`src/rtl/tictac_pkg.sv`:
```
// Shared types and sizing for the tic-tac-toe move chooser.
//   bms_state_t : state encoding of the best-move arg-max stage
//   N_CELLS     : board cells scanned per search
//   IDX_W       : width of a cell index ($clog2(N_CELLS))
//   SCORE_W     : width of an unsigned cell score
package tictac_pkg;

  typedef enum logic [1:0] {IDLE, SCAN, DONE} bms_state_t;

  localparam int N_CELLS = 9;
  localparam int IDX_W   = 4;
  localparam int SCORE_W = 8;

endpackage

```
`src/rtl/best_move_sel_magcomp.sv`:
```
// MagComp: combinational unsigned magnitude comparator.
//   a  in  k  left operand
//   b  in  k  right operand
//   gt out 1  a > b (strict, unsigned)
// Each bit position decides "greater" when a has a 1 where b has a 0 and
// every more significant bit is equal; the result is the OR of those
// per-bit decisions, so there is no ripple dependency between bits.
module MagComp #(
  parameter int k = 8
) (
  input  logic [k-1:0] a,
  input  logic [k-1:0] b,
  output logic         gt
);

  logic [k-1:0] eq_bits;
  logic [k-1:0] gt_bits;

  assign eq_bits = ~(a ^ b);

  genvar gi;
  generate
    for (gi = 0; gi < k; gi++) begin : g_bit
      if (gi == k - 1) begin : g_msb
        assign gt_bits[gi] = a[gi] & ~b[gi];
      end else begin : g_lower
        assign gt_bits[gi] = a[gi] & ~b[gi] & (&eq_bits[k-1:gi+1]);
      end
    end
  endgenerate

  assign gt = |gt_bits;

endmodule

```
`src/rtl/best_move_sel.sv`:
```
// best_move_sel: sequential arg-max over one score per board cell.
//   clk        in   system clock
//   rst        in   synchronous active-high reset
//   start      in   begin a search (honoured only when idle)
//   occ        in   occupied-cell mask, captured on the accepted start
//   in_valid   in   in_score valid
//   in_ready   out  a score is accepted this cycle (SCAN only)
//   in_score   in   score for cell cnt, unsigned
//   busy       out  a search or result hand-off is in progress
//   out_valid  out  result available
//   out_ready  in   consumer takes the result
//   best_idx   out  winning cell index
//   best_score out  winning score
//   none       out  all cells occupied, no legal move
module best_move_sel
  import tictac_pkg::*;
#(
  parameter int W  = SCORE_W,
  parameter int N  = N_CELLS,
  parameter int IW = IDX_W
) (
  input  logic          clk,
  input  logic          rst,
  input  logic          start,
  input  logic [N-1:0]  occ,
  input  logic          in_valid,
  output logic          in_ready,
  input  logic [W-1:0]  in_score,
  output logic          busy,
  output logic          out_valid,
  input  logic          out_ready,
  output logic [IW-1:0] best_idx,
  output logic [W-1:0]  best_score,
  output logic          none
);

  bms_state_t    state_reg, state_next;
  logic [IW-1:0] cnt_reg, cnt_next;
  logic          have_best_reg, have_best_next;
  logic [N-1:0]  occ_q_reg, occ_q_next;
  logic [IW-1:0] best_idx_reg, best_idx_next;
  logic [W-1:0]  best_score_reg, best_score_next;
  logic          none_reg, none_next;

  logic gt;
  logic beat;
  logic take;

  MagComp #(.k(W)) u_cmp (
    .a  (in_score),
    .b  (best_score_reg),
    .gt (gt)
  );

  assign beat = in_valid && (state_reg == SCAN);
  // A free cell wins outright when nothing is held yet, so a score of 0
  // still becomes the best; afterwards strict > keeps the lowest index on ties.
  assign take = beat && !occ_q_reg[cnt_reg] && (!have_best_reg || gt);

  always_comb begin
    state_next      = state_reg;
    cnt_next        = cnt_reg;
    have_best_next  = have_best_reg;
    occ_q_next      = occ_q_reg;
    best_idx_next   = best_idx_reg;
    best_score_next = best_score_reg;
    none_next       = none_reg;
    case (state_reg)
      IDLE: begin
        if (start) begin
          occ_q_next      = occ;
          cnt_next        = '0;
          have_best_next  = 1'b0;
          best_idx_next   = '0;
          best_score_next = '0;
          none_next       = 1'b0;
          state_next      = SCAN;
        end
      end
      SCAN: begin
        if (beat) begin
          if (take) begin
            best_score_next = in_score;
            best_idx_next   = cnt_reg;
            have_best_next  = 1'b1;
          end
          if (cnt_reg == IW'(N - 1)) begin
            // cnt stays at N-1 rather than wrapping
            state_next = DONE;
            none_next  = ~(have_best_reg | take);
          end else begin
            cnt_next = cnt_reg + 1'b1;
          end
        end
      end
      DONE: begin
        if (out_ready) state_next = IDLE;
      end
      default: state_next = IDLE;
    endcase
  end

  always_ff @(posedge clk) begin
    if (rst) begin
      state_reg      <= IDLE;
      cnt_reg        <= '0;
      have_best_reg  <= 1'b0;
      occ_q_reg      <= '0;
      best_idx_reg   <= '0;
      best_score_reg <= '0;
      none_reg       <= 1'b0;
    end else begin
      state_reg      <= state_next;
      cnt_reg        <= cnt_next;
      have_best_reg  <= have_best_next;
      occ_q_reg      <= occ_q_next;
      best_idx_reg   <= best_idx_next;
      best_score_reg <= best_score_next;
      none_reg       <= none_next;
    end
  end

  assign in_ready   = (state_reg == SCAN);
  assign busy       = (state_reg != IDLE);
  assign out_valid  = (state_reg == DONE);
  assign best_idx   = best_idx_reg;
  assign best_score = best_score_reg;
  assign none       = none_reg;

endmodule

```
`config.mk`:
```
export PLATFORM = ihp-sg13g2
export DESIGN_NAME = best_move_sel
export DESIGN_NICKNAME = d
export VERILOG_FILES = /design/src/rtl/tictac_pkg.sv /design/src/rtl/best_move_sel_magcomp.sv /design/src/rtl/best_move_sel.sv
export SDC_FILE = /design/constraint.sdc
export NUM_CORES = 1
export LEC_CHECK = 0
export BUFFER_PORTS_ARGS = -buffer_cell sg13g2_buf_1
export CORE_MARGIN = 18
export CORE_UTILIZATION = 40
export CTS_CLUSTER_SIZE = 7
export DETAILED_ROUTE_END_ITERATION = 8
export PLACE_DENSITY = 0.64
export RECOVER_POWER = 100
export SYNTH_ARGS = -nofsm -noshare
export SYNTH_HDL_FRONTEND = slang
export SYNTH_HIERARCHICAL = 1
export SYNTH_SLANG_ARGS = --single-unit
export TNS_END_PERCENT = 50
```
`constraint.sdc`:
```
create_clock -name clk -period 2 [get_ports clk]
set_input_delay 0.3 -clock clk [delete_from_list [all_inputs] [get_ports clk]]
set_output_delay 0.3 -clock clk [all_outputs]
set_load 0.01 [all_outputs]
```
Word level (Yosys, flattened, before mapping). Index checks and enable logic that the tools add are counted.

Muxes and demuxes: 25. Bitwise operators: 27. Add/subtract/negate cells: 1. $lt $le $gt $ge: 1. Eq/ne operators: 9. Reductions and logical operators: 21.

Operators with widths (count): 8-bit 2-to-1 mux (3); 4-bit 2-to-1 mux (5); 4-bit AND reduction (5); 4-bit one-hot mux with 2 select lines (2); 8-bit one-hot mux with 2 select lines (1); 1-bit AND (15); 1-bit NOT (9); 2-bit 2-to-1 mux (4); 2-bit by 1-bit inequality test with 1-bit output, second input constant (4); 8-bit NOT (1); 8-bit OR reduction (1); 8-bit bitwise XOR (1); 7-bit AND reduction (1); 1-bit 2-to-1 mux (6); 2-bit one-hot mux with 3 select lines (1); 6-bit AND reduction (1); 4-bit by 5-bit < comparator with 1-bit output, second input constant (1); 5-bit AND reduction (1); 4-bit by 1-bit adder with 4-bit output, second input constant (1); 1-bit binary-select mux with 4-bit select (1); 4-bit == test, second input constant (1); 2-bit inequality test, second input constant (2); 1-bit one-hot mux with 2 select lines (2); 2-bit AND reduction (2); other kinds (9) (13).

Logic and storage cells: 91. Output and inout bits: 16. Bits in registers: 29.

Longest topological paths before layout. Gate-level depths: netlist of run 1.

Depth in word-level cells: 12. Mapped depth: 11. Depth with buffers taken out: 10.

By module. The synthesis of run 1 kept the hierarchy.

By module, submodules not included: best_move_sel (cells each 169, times used 1, area each 2730.6 um^2); MagComp (cells each 23, times used 1, area each 203.1 um^2).

Least setup slack after synthesis of run 1. No wires, ideal clock.

Path type: input to register. Start point: input port in_score[3]. End point: register best_idx_reg[0] (netlist: best_idx[0]). Stages on the path: 11. Required time: 1.874 ns. Data arrival time: 1.172 ns. Path slack: 0.701 ns. Setup time: 0.126 ns. Cell sequence: nand2b_1 o21ai_1 a221oi_1 nand2b_1 a22oi_1 nand2b_1 nand2_1 nor4_2 buf_2 nand3_1 o21ai_1.

Cells in the longest elaborated chain, start to end: 9. Elaborated cells between the ends (all ways): 15. Classes of those cells: eq/ne: 1; bitwise: 7; reduce/logical: 7.

Ends and longest elaborated chain: from (decl) (RTL line best_move_sel.sv:28) `input logic [W-1:0] in_score,`; 8-bit bitwise XOR (RTL line best_move_sel_magcomp.sv:19) `assign eq_bits = ~(a ^ b);`; 8-bit NOT (RTL line best_move_sel_magcomp.sv:19); 7-bit AND reduction (tied with other cells) (RTL line best_move_sel_magcomp.sv:27) `assign gt_bits[gi] = a[gi] & ~b[gi] & (&eq_bits[k-1:gi+1]);`; 1-bit AND (RTL line best_move_sel_magcomp.sv:27); 8-bit OR reduction * (RTL line best_move_sel_magcomp.sv:32) `assign gt = |gt_bits;`; via gt (RTL line best_move_sel.sv:45) `logic gt;`; 1-bit logical OR * (RTL line best_move_sel.sv:58) `assign take = beat && !occ_q_reg[cnt_reg] && (!have_best_reg || gt);`; 1-bit logical AND * (RTL line best_move_sel.sv:58); 2-bit by 1-bit inequality test with 1-bit output (no line) *; 4-bit AND reduction (no line) *; to (signal assigned) (RTL line best_move_sel.sv:117) `best_idx_reg <= best_idx_next;`; to (decl) (RTL line best_move_sel.sv:41) `logic [IW-1:0] best_idx_reg, best_idx_next;`.

The timed path passes the listed nets; every way through them passes the cells marked *. A chain may end at the register's enable or synchronous reset.

Worst setup path in the final report of run 1.
Start point: register best_score_reg[3] (netlist: best_score[3]). End point: register best_score_reg[4] (netlist: best_score[4]).

Cells in the longest elaborated chain, start to end: 9. Elaborated cells between the ends (all ways): 16. Classes of those cells: eq/ne: 1; bitwise: 8; reduce/logical: 7.

Ends and longest elaborated chain: from (decl) (RTL line best_move_sel.sv:42) `logic [W-1:0] best_score_reg, best_score_next;`; from (signal assigned) (RTL line best_move_sel.sv:118) `best_score_reg <= best_score_next;`; 8-bit bitwise XOR (RTL line best_move_sel_magcomp.sv:19); 8-bit NOT (RTL line best_move_sel_magcomp.sv:19); 7-bit AND reduction (tied with other cells) (RTL line best_move_sel_magcomp.sv:27); 1-bit AND (RTL line best_move_sel_magcomp.sv:27); 8-bit OR reduction * (RTL line best_move_sel_magcomp.sv:32); via gt (RTL line best_move_sel.sv:45); 1-bit logical OR * (RTL line best_move_sel.sv:58); 1-bit logical AND * (RTL line best_move_sel.sv:58); 2-bit by 1-bit inequality test with 1-bit output (no line) *; 4-bit AND reduction (no line) *.

Marked as above.

==> run metrics, run 1 <==
status=complete, no violations; Final #Nets=291; die area=14800 um2; core area=7065 um2; Clk Latency, worst-skew pair=0.22 ns; TAP cells=0; number of max-cap violations=0; Setup crit end kind=register; HP Class=in2reg; synthesized flop and latch total=29; hold violation count in the final report=0; P&R area growth vs syn=18.80%; top_reg_cell synth=dfrbpq_1; Wirelength per Cell=19.70 um; CP startpoint kind=register; CTS tree=done; Initial DRT Pass Iterations=4; detailed-route via count=1385; relative max-transition margin=0.8707; Worst EP required=2.09 ns; Worst Path Max Fanout=7; initial antenna violation count=0; H-Tree Depth=3; Total GRT Usage=0.05333; Peak VDD IR=5.454 mV; chip height=121.6 um; Setup violations, final=0; f_max=649.4 MHz; # hold bufs at CTS=0; Iter 0 DRT Violations=69; CTS buffer count=9; Mapped Cells=192; initial core utilization=0.4153; post-route ant nets=0; worst hold slack=0.2404 ns; cell area after layout=3485 um2; critical path data arrival time=1.63 ns; post-route setup TNS=0 ns; PostCTS Resize Cnt=0; number of flip-flops in the largest register=9; vias in the first global route=1479; largest net degree at the start of global routing=9; Setup Skew=0.007969 ns; Via density=5.130; Period Utilization, post-route=0.7700; Slew Limit Fails=0; CP Class=reg2reg; post-CTS setup buffers=0; Synth Cell Area=2934 um2; DR DRC count=0; Util after Layout=0.4933; Detailed Place HPWL=4203 um; port bufs=37; gr ovfl total=0; dpl cell area=3348 um2; warnings from Yosys=4; Detailed Route WL=5320 um; Leak Pwr=229.1 nW; RSZ-0062 raised after global routing=no; n_diodes=0; CTS Sinks=29; Worst Tran Pin Value=0.3242 ns; Unique masters post-synth=31; first-pass GRT wire length=8503 um; Die W=121.6 um; # IOs=38; Clk pin slew, worst setup/hold paths=0.04 ns; minimum clock period=1.540 ns; Seq/Total Area, Yosys=0.4843; Avg Inst Size Synth=15.28 um2; Root Buffer=buf_4; fraction of layout cells with a size suffix above 1=0.04815; Clock Path Buffers=2; global placer's final weighted congestion=0.4908; # rows=22; Power Density=346.9 nW/um2; max-fanout violation count=0
cells by family after synthesis:
family | share of synthesized area
compound gates | 0.1453
xor+xnor | 0.009896
buf+inv | 0.08782
flops | 0.4843
mux | 0.02474
other cells | 0.002474
simple gates | 0.2455
critical path, stage by stage, from the launching register on:
cell and delay, ns:
dfrbpq_1 0.19, nand2b_1 0.11, o21ai_1 0.05, a221oi_1 0.05, nand2b_1 0.10, a22oi_1 0.10, nand2b_1 0.11, and2_1 0.11
a21oi_1 0.08, nor3_2 0.24, buf_1 0.20, o21ai_1 0.09
cells in the mapped netlist (3+ instances only):
cell type | count | share of area
mux2_1 | 4 | 0.025
o21ai_1 | 20 | 0.062
buf_8 | 3 | 0.024
a22oi_1 | 5 | 0.018
nand2_1 | 24 | 0.059
and2_1 | 6 | 0.019
a21oi_1 | 15 | 0.046
nand2b_1 | 10 | 0.031
nor2_1 | 7 | 0.017
nand3_1 | 16 | 0.049
inv_1 | 20 | 0.037
nor2b_1 | 5 | 0.015
dfrbpq_1 | 29 | 0.48
nor3_1 | 3 | 0.0093
buf_1 | 3 | 0.0074
placed cells by master (no fill, tap or decap), types with 6 or more instances in the layout:
| cell | instances |
|---|---|
| a21oi_1 | 16 |
| and2_1 | 6 |
| buf_1 | 47 |
| buf_4 | 9 |
| dfrbpq_1 | 29 |
| inv_1 | 23 |
| nand2_1 | 24 |
| nand2b_1 | 10 |
| nand3_1 | 16 |
| nor2_1 | 8 |
| o21ai_1 | 20 |
| tiehi | 29 |
final cells by class:
| type | instances | area [um2] |
|---|---|---|
| Fill cell | 460 | 3580 |
| Sequential cell | 29 | 1421 |
| Multi-Input combinational cell | 131 | 1239 |
| Timing Repair Buffer | 47 | 341.1 |
| Tie cell | 29 | 210.5 |
| Clock buffer | 9 | 130.6 |
| Inverter | 22 | 127.0 |
| Clock inverter | 3 | 16.33 |
stage by stage:
step,setup slack [ns],instances,power [W]
floorplan,0.7014,220,0.0008835
global placement,0.3781,258,0.0009076
detailed placement,0.3087,258,0.0009085
CTS,0.4671,270,0.001223
global route,0.2962,270,0.001259
finish,0.4600,270,0.001209
metal layers:
metal / up-vias / global-route usage / wire, um / part of all wire
Metal5: - / 0 / 0 / 0
Metal4: 0 / 0 / 75 / 0.014
Metal3: 14 / 0.08603 / 2452 / 0.46
Metal2: 583 / 0.1325 / 2793 / 0.53
Metal1: 788 / - / - / -
power by group:
group / internal [W] / switching [W]
logic: 0.0000312 / 0.0000553
registers: 0.000806 / 0.00000829
clock network: 0.000169 / 0.000140
total: 0.00101 / 0.000204
worst paths after layout:
path,start,to,slack [ns],cells past startpoint
max reg2reg,best_score[3]$_SDFFE_PP0P_,best_score[4]$_SDFFE_PP0P_,0.46,11
max,best_score[3]$_SDFFE_PP0P_,best_score[4]$_SDFFE_PP0P_,0.46,11
min,occ[8],occ_q_reg[8]$_SDFFE_PP0P_,0.24,3
min reg2reg,occ_q_reg[7]$_SDFFE_PP0P_,occ_q_reg[7]$_SDFFE_PP0P_,0.30,2
(Power assumes the default switching activity.)
==> run 2: changes to the inputs <==
- clock period: 2 -> 1.55 ns (I/O delays scaled with it)
==> run metrics, run 2 (same netlist as run 1, synthesis figures left out) <==
hold depth=3 (unchanged); Switch Pwr=0.0002658 W (+30%); n_diodes=0 (unchanged); detailed-route via count=1387 (+0.14%); Setup crit end kind=register; core area=7065 um2 (unchanged); Critical Path Max Stage Delay=0.19 ns (-0.05 ns); Util after Layout=0.4977 (+0.004366); CP startpoint kind=register; Logic pwr share=0.072 (about the same); Root Buffer=buf_4; sw frac=0.1698 (+0.001279); H-Tree Depth=3 (unchanged); Leak Pwr=226.2 nW (-1.3%); hold violation count in the final report=0 (unchanged); DR DRC count=0 (unchanged); f_max=692.5 MHz (+6.6%); largest net degree at the start of global routing=9 (unchanged); die area=14800 um2 (unchanged); Wirelength per Cell=19.42 um (-1.5%); P&R area growth vs syn=19.85%; CP Class=reg2reg; Sequential Power Share=0.671 (-0.002); gr ovfl total=0 (unchanged); minimum clock period=1.444 ns (-0.09591 ns); number of max-cap violations=0 (unchanged); delay-heaviest family, CP=simple AND/OR/NAND/NOR gates; Slew Limit Fails=0 (unchanged); slowest CP cell=dfrbpq_2; post-route setup TNS=0 ns (unchanged); Worst Tran Pin Value=0.3305 ns (+0.006310 ns); most common cell after layout, fill and taps aside=buf_1; # rows=22 (unchanged); Layout fillers=453 (-1.5%); # hold bufs at CTS=0 (unchanged); post-route ant nets=0 (unchanged); status=complete, no violations; worst path bufs/invs=2 (+1); relative max-transition margin=0.8682 (-0.002517); CTS buffer count=9 (unchanged); Clk pin slew, worst setup/hold paths=0.04 ns (about the same); reg2reg path depth=12 (+1); Total GRT Usage=0.05277 (-0.0005651); CTS tree=done; port bufs=37 (unchanged); internal power=0.001299 W (+29%); worst r2r src=best_score[3]$_SDFFE_PP0P_; Power Density=445.1 nW/um2 (+28%); Setup Skew=0.006436 ns (-0.001534 ns); chip height=121.6 um (unchanged); Worst EP required=1.64 ns (-0.45 ns); Iter 0 DRT Violations=58 (-16%); Min-Delay Startpoint=occ[8]; Detailed Route WL=5281 um (-0.73%); CTS Sinks=29 (unchanged); Hold Crit Endpoint=occ_q_reg[8]$_SDFFE_PP0P_; vias in the first global route=1446 (-2.2%); TAP cells=0 (unchanged); Peak VDD IR=3.987 mV (-27%); number of flip-flops in the largest register=9 (unchanged); Via density=5.099 (-0.59%); r2r endpoint=best_idx[2]$_SDFFE_PP0P_; first-pass GRT wire length=8301 um (-2.4%); Final #Nets=293 (+0.69%); Setup violations, final=0 (unchanged); Initial DRT Pass Iterations=4 (unchanged); RSZ-0062 raised after global routing=no; Reg2Reg Setup Slack=0.11 ns (-0.35 ns); max-fanout violation count=0 (unchanged); Period Utilization, post-route=0.9316 (+0.1617); Detailed Place HPWL=4179 um (-0.58%); fraction of layout cells with a size suffix above 1=0.06985 (+0.02170); Clk Latency, worst-skew pair=0.22 ns (about the same); Worst Path Max Fanout=4 (-3); global placer's final weighted congestion=0.4925 (+0.35%); CP cell instances=nand2b_1, o21ai_1, a221oi_1, nand2b_1, a22oi_1, nand2b_2, nand2_2, nor4_2, buf_2, buf_1, nand3_1, o21ai_1; Clk pwr share=0.256 (about the same); critical path data arrival time=1.53 ns (-0.10 ns); # IOs=38 (unchanged); commonest cells after routing, fill and taps aside=buf_1 (46), tiehi (29), dfrbpq_1 (28); Clock Path Buffers=2 (unchanged); initial antenna violation count=0 (unchanged); dpl ws=0.04110 ns (-0.2676 ns); initial core utilization=0.4153 (unchanged); Die W=121.6 um (unchanged); Final WS setup=0.1059 ns (-0.3541 ns); HP Class=in2reg
-- run 2: cell types whose count changed in the layout (fill, tap and decap cells not counted), sizes merged --
| cell | before | now |
|---|---|---|
| buf | 56 | 58 |
-- run 2: power by group through the flow --
stage	registers, W	logic, W	clock network, W
2_1_floorplan	0.00106	0.0000812	0
3_3_place_gp	0.00106	0.000111	0
3_5_place_dp	0.00106	0.000113	0
4_1_cts	0.00105	0.000113	0.000417
5_1_grt	0.00105	0.000129	0.000452
6_report	0.00105	0.000113	0.000401
-- run 2: what timing repair did --
action / in CTS / in global routing
setup buffers: 0 / 1
gates resized for setup: 0 / 4
endpoints found under the setup margin: 0 / 6
-- run 2: worst min-delay path, stage by stage --
cell     delay (ns)
buf_1          0.05
nand2_1        0.03
a21oi_1        0.05
-- run 2: final cells by class --
class | count | area [um2] | area share
clock buffers | 9 | 130.6 | 0.03715
clock inverters | 3 | 16.33 | 0.004644
inverters | 22 | 127.0 | 0.03612
multi-input cells | 131 | 1248 | 0.3550
flip-flops and latches | 29 | 1422 | 0.4045
tie cells | 29 | 210.5 | 0.05986
repair buffers | 49 | 361.1 | 0.1027
-- run 2: how the worst max path moves through the flow --
stage                               startpoint                    endpoint  cells past startpoint
finish              best_score[3]$_SDFFE_PP0P_    best_idx[2]$_SDFFE_PP0P_                     12
global route        best_score[3]$_SDFFE_PP0P_  best_score[1]$_SDFFE_PP0P_                     12
CTS                 best_score[3]$_SDFFE_PP0P_  best_score[0]$_SDFFE_PP0P_                     11
detailed placement                 in_score[3]  best_score[7]$_SDFFE_PP0P_                     12
global placement                   in_score[3]  best_score[2]$_SDFFE_PP0P_                     12
floorplan           best_score[3]$_SDFFE_PP0P_    best_idx[0]$_SDFFE_PP0P_                     11
-- run 2: metrics by stage --
stage | instance area [um2] | cells | hold WS (ns) | power (W)
after floorplan | 3137 | 220 | 0.2773 | 0.001140
after global placement | 3358 | 259 | 0.2890 | 0.001173
after detailed placement | 3358 | 259 | 0.2919 | 0.001175
after CTS | 3505 | 271 | 0.1686 | 0.001582
after global routing | 3516 | 272 | 0.1636 | 0.001634
final | 3516 | 272 | 0.1755 | 0.001565
-- run 2: layer usage --
| layer | vias to the layer above | track usage | wire length (um) |
|---|---|---|---|
| Metal1 | 795 | - | - |
| Metal2 | 583 | 0.1312 | 2737 |
| Metal3 | 9 | 0.08503 | 2497 |
| Metal4 | 0 | 0 | 45 |
| Metal5 | - | 0 | 0 |
